<file path="src/rtl/reg_bank_pkg.sv">
// Shared definitions for the N-channel register bank: defaults, read-select
// width helper and the write-enable population classifier.
package reg_bank_pkg;

    localparam int unsigned DEF_DATA_WIDTH = 8;
    localparam int unsigned DEF_CHANNELS   = 2;
    localparam int unsigned MAX_CHANNELS   = 64;

    typedef enum logic [1:0] {
        EN_ZERO,
        EN_ONE,
        EN_MANY
    } en_class_e;

    function automatic int unsigned sel_width(input int unsigned n);
        return (n < 2) ? 1 : $clog2(n);
    endfunction

    // Clearing the lowest set bit leaves zero only for a one-hot vector.
    function automatic en_class_e classify_en(input logic [MAX_CHANNELS-1:0] en);
        if (en == '0)
            return EN_ZERO;
        if ((en & (en - 1'b1)) == '0)
            return EN_ONE;
        return EN_MANY;
    endfunction

endpackage

</file>
<file path="src/rtl/reg_bank_chan.sv">
// One channel of the register bank: data, valid and sticky overwrite flag.
// Stores an even-parity bit when REG_BANK_PARITY_EN is defined.
module reg_bank_chan
    import reg_bank_pkg::*;
#(
    parameter int unsigned DATA_WIDTH = DEF_DATA_WIDTH
) (
    input  logic                  clk,
    input  logic                  rst_n,
    input  logic                  load,
    input  logic                  consume,
    input  logic [DATA_WIDTH-1:0] din,
`ifdef REG_BANK_PARITY_EN
    input  logic                  par_inject,
    output logic                  par_err,
`endif
    output logic [DATA_WIDTH-1:0] dout,
    output logic                  valid,
    output logic                  ovf
);

    // A load wins over a same-cycle consume: the old value is read out while
    // the new one lands, so valid stays set and no overwrite is recorded.
    always_ff @(posedge clk) begin
        if (!rst_n) begin
            dout  <= '0;
            valid <= 1'b0;
            ovf   <= 1'b0;
        end else if (load) begin
            dout  <= din;
            valid <= 1'b1;
            if (valid && !consume)
                ovf <= 1'b1;
        end else if (consume) begin
            valid <= 1'b0;
        end
    end

`ifdef REG_BANK_PARITY_EN
    logic par_q;

    always_ff @(posedge clk) begin
        if (!rst_n)
            par_q <= 1'b0;
        else if (load)
            par_q <= (^din) ^ par_inject;
    end

    assign par_err = par_q ^ (^dout);
`endif

endmodule

</file>
<file path="src/rtl/reg_bank_nch.sv">
// N-channel data register bank with exclusive/parallel write mode, valid and
// overwrite tracking, and a registered consume-on-read port.
// Optional parity storage and check: define REG_BANK_PARITY_EN.
module reg_bank_nch
    import reg_bank_pkg::*;
#(
    parameter int unsigned DATA_WIDTH = DEF_DATA_WIDTH,
    parameter int unsigned CHANNELS   = DEF_CHANNELS,
    parameter bit          EXCLUSIVE  = 1'b1,
    localparam int unsigned SEL_W     = sel_width(CHANNELS)
) (
    input  logic                           clk,
    input  logic                           rst_n,
    input  logic [CHANNELS-1:0]            wr_en,
    input  logic [CHANNELS*DATA_WIDTH-1:0] wr_data,
    output logic [CHANNELS*DATA_WIDTH-1:0] data_out,
    output logic [CHANNELS-1:0]            valid,
    output logic [CHANNELS-1:0]            ovf,
    output logic                           wr_err,
    input  logic                           rd_en,
    input  logic [SEL_W-1:0]               rd_sel,
`ifdef REG_BANK_PARITY_EN
    input  logic                           par_inject,
    output logic                           rd_par_err,
`endif
    output logic [DATA_WIDTH-1:0]          rd_data,
    output logic                           rd_valid
);

    en_class_e             en_class;
    logic [CHANNELS-1:0]   load;
    logic [CHANNELS-1:0]   consume;
    logic [DATA_WIDTH-1:0] sel_data;
    logic                  sel_valid;
    logic                  rd_hit;
`ifdef REG_BANK_PARITY_EN
    logic [CHANNELS-1:0]   chan_par_err;
    logic                  sel_par_err;
`endif

    assign en_class = classify_en(MAX_CHANNELS'(wr_en));
    assign load     = (!EXCLUSIVE || en_class == EN_ONE) ? wr_en : '0;

    // An out-of-range rd_sel matches no channel and therefore never hits.
    always_comb begin
        sel_data  = '0;
        sel_valid = 1'b0;
        consume   = '0;
`ifdef REG_BANK_PARITY_EN
        sel_par_err = 1'b0;
`endif
        for (int unsigned i = 0; i < CHANNELS; i++) begin
            if (rd_sel == SEL_W'(i)) begin
                sel_data   = data_out[i*DATA_WIDTH +: DATA_WIDTH];
                sel_valid  = valid[i];
                consume[i] = rd_en & valid[i];
`ifdef REG_BANK_PARITY_EN
                sel_par_err = chan_par_err[i];
`endif
            end
        end
    end

    assign rd_hit = rd_en & sel_valid;

    for (genvar g = 0; g < CHANNELS; g++) begin : g_chan
        reg_bank_chan #(
            .DATA_WIDTH (DATA_WIDTH)
        ) u_chan (
            .clk        (clk),
            .rst_n      (rst_n),
            .load       (load[g]),
            .consume    (consume[g]),
            .din        (wr_data[g*DATA_WIDTH +: DATA_WIDTH]),
`ifdef REG_BANK_PARITY_EN
            .par_inject (par_inject),
            .par_err    (chan_par_err[g]),
`endif
            .dout       (data_out[g*DATA_WIDTH +: DATA_WIDTH]),
            .valid      (valid[g]),
            .ovf        (ovf[g])
        );
    end

    always_ff @(posedge clk) begin
        if (!rst_n) begin
            rd_data  <= '0;
            rd_valid <= 1'b0;
            wr_err   <= 1'b0;
`ifdef REG_BANK_PARITY_EN
            rd_par_err <= 1'b0;
`endif
        end else begin
            rd_valid <= rd_hit;
            wr_err   <= EXCLUSIVE && (en_class == EN_MANY);
            if (rd_hit)
                rd_data <= sel_data;
`ifdef REG_BANK_PARITY_EN
            rd_par_err <= rd_hit & sel_par_err;
`endif
        end
    end

endmodule

</file>
<file path="config.mk">
export PLATFORM = ihp-sg13g2
export DESIGN_NAME = reg_bank_nch
export DESIGN_NICKNAME = d
export VERILOG_FILES = /design/src/rtl/reg_bank_pkg.sv /design/src/rtl/reg_bank_chan.sv /design/src/rtl/reg_bank_nch.sv
export SDC_FILE = /design/constraint.sdc
export NUM_CORES = 1
export LEC_CHECK = 0
export ABC_AREA = 1
export ABC_CLOCK_PERIOD_IN_PS = 1100
export BUFFER_PORTS_ARGS = -buffer_cell sg13g2_buf_2
export CAP_MARGIN = 20
export CORE_MARGIN = 25
export CORE_UTILIZATION = 40
export DETAILED_ROUTE_END_ITERATION = 6
export PLACE_DENSITY = 0.66
export SLEW_MARGIN = 30
export SYNTH_ARGS = -nofsm -noshare
export SYNTH_HDL_FRONTEND = slang
export SYNTH_SLANG_ARGS = --single-unit
</file>
<file path="constraint.sdc">
create_clock -name clk -period 1.1 [get_ports clk]
set_input_delay 0.11 -clock clk [delete_from_list [all_inputs] [get_ports clk]]
set_output_delay 0.11 -clock clk [all_outputs]
set_load 0.01 [all_outputs]
</file>
==> results.sh, run 1 <==
export IMPL_status="completed"
export IMPL_crit_required_ns=1.19
export IMPL_grt_total_usage_pct=4.65
export IMPL_cts_root_buf="buf_4"
export IMPL_yosys_area_top_type="dfrbpq_1"
export IMPL_wl_per_cell_um=20.5
export IMPL_drive_gt1_share_pct=24.5
export IMPL_crit_arrival_ns=0.96
export IMPL_synth_common_cells="inv_1, dfrbpq_1, a21oi_1, nand2_1, o21ai_1"
export IMPL_ys_flop_type="dfrbpq_1"
export IMPL_period_minus_slack_ns=0.867
export IMPL_synth_cell_types=16
export IMPL_clkTransAtPathRegs_ns=0.04
export IMPL_synth_area_leaders="dfrbpq_1, a21oi_1, inv_1"
export IMPL_end_kind="flip-flop"
export IMPL_clock_latency_ns=0.22
export IMPL_startpoint_type="flip-flop"
export IMPL_port_buffer_count=51
export IMPL_critical_path_buf_inv_count=1
export IMPL_io_pins=52
export IMPL_die_x_um=132
export IMPL_final_core_util_pct=53.2
export IMPL_power_density_nw_per_um2=687
export IMPL_synth_area_um2=2660
export IMPL_synth_most_common_cell="inv_1"
export IMPL_syn_avg_cell_area_um2=15.0
export IMPL_setup_violations=0
export IMPL_vias=1265
export IMPL_slowest_stage="dfrbpq_1"
export IMPL_tritoncts="built"
export IMPL_finalHoldViolCount=0
export IMPL_drtAntennaViolNets=0
export IMPL_drc=0
export IMPL_die_area_um2=17300
export IMPL_drt_iter0_markers=47
export IMPL_place_area_um2=3280
export IMPL_worstPathCellList="nand3_1, buf_2, nand3_1, nand2_1, nor2b_1"
export IMPL_dpl_cell_count=258
export IMPL_post_cts_setup_buffers=0
export IMPL_hpwl_um=4570
export IMPL_synth_seq_area_share_pct=55.2
export IMPL_place_congestion=0.506
export IMPL_synth_seq_cells=30
export IMPL_max_cap_violations=0
export IMPL_die_y_um=132
export IMPL_grt_pass1_vias=1323
export IMPL_drv_fanout=0
export IMPL_vias_per_cell=4.70
export IMPL_synth_top_area_share_pct=55.2
export IMPL_grt_start_max_net_pins=9
export IMPL_htree_levels=3
export IMPL_antenna_found_initial=0
export IMPL_slew_violations=0
export IMPL_taps=0
export IMPL_initial_core_util_pct=41.4
export IMPL_min_path_type="in -> reg"
export IMPL_grt_pass1_wl_um=8550
export IMPL_cts_resized=0
export IMPL_wirelength_um=5510
export IMPL_yosys_warnings=1
export IMPL_crit_family="simple AND/OR/NAND/NOR gates"
export IMPL_tns_ns=0
export IMPL_clockBufferDepth=2
export IMPL_stdcell_count=269
export IMPL_cp_slowest_stage_delay_ns=0.21
export IMPL_core_region_area_um2=6440
export IMPL_cts_buffers=9
export IMPL_num_antenna_cells=0
export IMPL_drt_pass1_iterations=4
export IMPL_syn_to_final_growth_pct=28.6
export IMPL_path_class="reg -> reg"
export IMPL_crit_top_cell="nand3_1"
export IMPL_timing_final_crit_share_pct=78.8
export IMPL_relSlewSlack_pct=92.1
export IMPL_final_nets=291
export IMPL_final_area_um2=3430
export IMPL_fmax_mhz=1150
export IMPL_fillCellCount=418
export IMPL_ir_drop_v=0.00451
export IMPL_worstMarginPinSlew_ns=0.199
export IMPL_rsz0062_at_grt="false"
export IMPL_p_leak_nw=196
export IMPL_p_total_mw=2.35
export IMPL_cts_sinks=30
export IMPL_crit_fanout=8
export IMPL_grt_overflow_total=0
export IMPL_placementRows=21
export IMPL_synthesis_instances=177
export IMPL_cts_hold_buf=0
export IMPL_skew_ns=0.00454
-- kinds of logic (layout without fill, tap and decap cells) --
group | Yosys count | count (layout) | synth area share (%)
flops | 30 | 30 | 55.2
compound gates | 45 | 45 | 15.3
simple gates | 50 | 50 | 15.5
other cells | 1 | 30 | 0.272
buf+inv | 51 | 114 | 13.8
-- layer usage --
metal	routed length (um)	vias to the layer above	track usage, %
Metal1	-	729	-
Metal2	3220	530	12.4
Metal3	2270	6	6.85
Metal4	19	0	0
Metal5	0	-	0
-- final timing paths --
path                            cells past startpoint                   start                  endpoint  slack (ns)
worst max register to register                      5  g_chan[0].u_chan.valid                rd_data[4]        0.23
worst max-delay path                                5  g_chan[0].u_chan.valid                rd_data[4]        0.23
worst min register to register                      2    g_chan[0].u_chan.ovf      g_chan[0].u_chan.ovf        0.30
worst min-delay path                                3              wr_data[1]  g_chan[0].u_chan.dout[1]        0.05
-- registers in the layout (all words and copies together), names as in the netlist --
name and count:
wr_err 1, g_chan.u_chan.valid 2, rd_data 8, g_chan.u_chan.ovf 2
g_chan.u_chan.dout 16, rd_valid 1
-- placed cells by master, fill, tap and decap left out, drive strengths merged --
master / n
nor2: 12
a21oi: 29
buf: 74
tiehi: 30
inv: 40
nand3: 12
nor3: 1
dfrbpq: 30
nor2b: 8
nand2: 17
o21ai: 16
-- power breakdown --
group,internal (mW),switching [mW]
clock network,0.304,0.256
logic,0.0954,0.121
registers,1.55,0.0264
-- stage by stage --
stage / setup WS, ns / hold WS (ns)
2_1_floorplan: 0.413 / 0.209
3_3_place_gp: 0.250 / 0.276
3_5_place_dp: 0.221 / 0.277
4_1_cts: 0.233 / 0.0380
5_1_grt: 0.118 / 0.0274
6_report: 0.233 / 0.0541
-- final cells by class --
| cell class | instances | area [um^2] | share of cell area, % |
|---|---|---|---|
| clock buffer | 9 | 131 | 3.81 |
| inverter | 38 | 207 | 6.04 |
| sequential | 30 | 1470 | 42.9 |
| tie | 30 | 218 | 6.36 |
| clock inverter | 2 | 10.9 | 0.318 |
| multi-input combinational | 95 | 820 | 23.9 |
| timing repair buffer | 65 | 570 | 16.6 |
-- tightest hold or removal path: cells and delay by family --
kind	cells	cell delay, ns
compound gates	1	0.05
buf+inv	2	0.09
Note: power is estimated with default switching activity, not from simulation.
==> inputs of run 2 (changes only) <==
ABC_AREA = 0   (was 1)
ABC_CLOCK_PERIOD_IN_PS = 800   (was 1100)
clock period = 0.8 ns   (was 1.1 ns; I/O delays follow)
==> run 2 against run 1 <==
Compared with the run above: count of clock-buffer cells in the layout did not move; total power rose by 33%; via count fell by 6.9%; cell count fell by 12%; largest power group unchanged; worst setup slack got worse by 0.18 ns; clock skew barely moved; sequential power rose by 34%; register-to-register slack got worse by 0.18 ns; sequential share of layout area rose by 0.30 points; die area fell by 1.6%; combinational power rose by 20%; non-clock buffer count rose by 2.
==> results.sh, run 2 <==
export IMPL_status="completed"
export IMPL_cts_sinks=30
export IMPL_cts_root_buf="buf_4"
export IMPL_io_pins=52
export IMPL_initial_core_util_pct=43.0
export IMPL_yosys_area_top_type="dfrbpq_1"
export IMPL_p_leak_nw=181
export IMPL_skew_ns=0.00415
export IMPL_end_kind="flip-flop"
export IMPL_hpwl_um=4610
export IMPL_grt_total_usage_pct=4.46
export IMPL_drt_iter0_markers=28
export IMPL_clockBufferDepth=2
export IMPL_drt_pass1_iterations=4
export IMPL_clkTransAtPathRegs_ns=0.04
export IMPL_wl_per_cell_um=23.5
export IMPL_synthesis_instances=144
export IMPL_vias=1178
export IMPL_syn_avg_cell_area_um2=18.0
export IMPL_synth_common_cells="dfrbpq_1, nand2_1, a21oi_1, nand2b_1, mux2_1"
export IMPL_ys_flop_type="dfrbpq_1"
export IMPL_slew_violations=0
export IMPL_placementRows=20
export IMPL_synth_seq_cells=30
export IMPL_die_y_um=131
export IMPL_pre_cts_slack_ns=-0.0587
export IMPL_power_density_nw_per_um2=921
export IMPL_grt_overflow_total=0
export IMPL_period_minus_slack_ns=0.747
export IMPL_p_total_mw=3.14
export IMPL_place_congestion=0.493
export IMPL_fin_ws_ns=0.0530
export IMPL_final_common_cell="buf_2"
export IMPL_drv_fanout=0
export IMPL_path_class="reg -> reg"
export IMPL_finalHoldViolCount=0
export IMPL_tns_ns=0
export IMPL_ir_drop_v=0.00608
export IMPL_htree_levels=3
export IMPL_top_register="g_chan.u_chan.dout"
export IMPL_syn_to_final_growth_pct=31.4
export IMPL_port_buffer_count=51
export IMPL_crit_fanout=7
export IMPL_drive_gt1_share_pct=30.4
export IMPL_crit_required_ns=0.89
export IMPL_min_path_type="in -> reg"
export IMPL_synth_area_leaders="dfrbpq_1, a21oi_1, nand2_1"
export IMPL_place_area_um2=3220
export IMPL_grt_start_max_net_pins=9
export IMPL_crit_arrival_ns=0.83
export IMPL_grt_pass1_wl_um=8140
export IMPL_die_x_um=131
export IMPL_final_area_um2=3410
export IMPL_timing_final_crit_share_pct=93.4
export IMPL_num_antenna_cells=0
export IMPL_largest_register_ffs=16
export IMPL_startpoint_type="flip-flop"
export IMPL_vias_per_cell=4.97
export IMPL_die_area_um2=17000
export IMPL_drc=0
export IMPL_max_cap_violations=0
export IMPL_grt_pass1_vias=1241
export IMPL_top_regs="g_chan.u_chan.dout x16, rd_data x8"
export IMPL_fillCellCount=340
export IMPL_antenna_found_initial=0
export IMPL_tritoncts="built"
export IMPL_taps=0
export IMPL_synth_area_um2=2590
export IMPL_drtAntennaViolNets=0
export IMPL_synth_most_common_cell="dfrbpq_1"
export IMPL_worstMarginPinSlew_ns=0.215
export IMPL_synth_seq_area_share_pct=56.7
export IMPL_final_cell_mix="buf_2, tiehi, dfrbpq_1"
export IMPL_fmax_mhz=1340
export IMPL_setup_violations=0
export IMPL_final_nets=259
export IMPL_clock_latency_ns=0.22
export IMPL_yosys_warnings=1
export IMPL_core_region_area_um2=6020
export IMPL_final_core_util_pct=56.5
export IMPL_cts_buffers=9
export IMPL_synth_top_area_share_pct=56.7
export IMPL_synth_cell_types=17
export IMPL_wirelength_um=5580
export IMPL_relSlewSlack_pct=91.4
[run 2: cell count changes in the layout (fill, tap and decap cells not counted), sizes merged, moves of 2 or more]
cell    change
nand2b     +17
mux2        +9
and2        +2
nor2       -10
nor2b       -6
nand4       +8
nand2       +8
a21oi       -9
inv        -35
o21ai       -8
nand3      -10
buf         +2
[run 2: routing by layer]
layer,vias up,wire length (um),track usage [%]
Metal4,0,96,0
Metal1,660,-,-
Metal5,-,0,0
Metal3,18,2450,7.30
Metal2,500,3040,10.9
[run 2: per-stage QoR]
stage                     std cells  hold slack, ns
after floorplan                 173           0.170
after global placement          224           0.248
after CTS                       235          0.0217
final                           237          0.0294
after detailed placement        224           0.255
after global routing            237          0.0106
[run 2: cell families (layout without fill, tap and decap cells)]
group / Yosys count / in the layout / synth area share, %
multiplexers: 9 / 9 / 6.30
other: 1 / 30 / 0.280
buffers and inverters: 17 / 81 / 7.21
flip-flops: 30 / 30 / 56.7
AO/OA/AOI/OAI: 28 / 28 / 9.80
AND/OR/NAND/NOR: 59 / 59 / 19.7
[run 2: final cells by class]
class | count | area (um^2) | share of cell area [%]
Tie cell | 30 | 218 | 6.39
Clock inverter | 2 | 10.9 | 0.320
Inverter | 3 | 16.3 | 0.479
Sequential cell | 30 | 1470 | 43.2
Clock buffer | 9 | 131 | 3.84
Multi-Input combinational cell | 96 | 933 | 27.4
Timing Repair Buffer | 67 | 626 | 18.4
[run 2: path summary, 6_finish.rpt]
kind                                              from                       end  slack [ns]  depth (start not counted)
worst max-delay path            g_chan[0].u_chan.valid                rd_data[3]        0.05                          4
worst min-delay path                        wr_data[8]  g_chan[1].u_chan.dout[0]        0.03                          3
worst max register to register  g_chan[0].u_chan.valid                rd_data[3]        0.05                          4
worst min register to register              rd_data[5]                rd_data[5]        0.29                          2
[run 2: repair_timing]
| item | CTS | global route |
|---|---|---|
| setup buffers | 0 | 2 |
| setup endpoints to repair | 0 | 7 |
| hold buffers | 0 | 0 |
| resized for setup | 0 | 5 |
[run 2: critical path, cell delays in order (launching register included)]
cell and delay (ns):
dfrbpq_2 0.19, mux2_2 0.16, and2_2 0.11, buf_8 0.08, o21ai_1 0.08
[run 2: report_power, final]
group	internal (mW)	total, mW	switching, mW
Sequential	2.09	2.11	0.0213
Clock	0.418	0.767	0.350
Combinational	0.131	0.259	0.129
Total	2.64	3.14	0.499
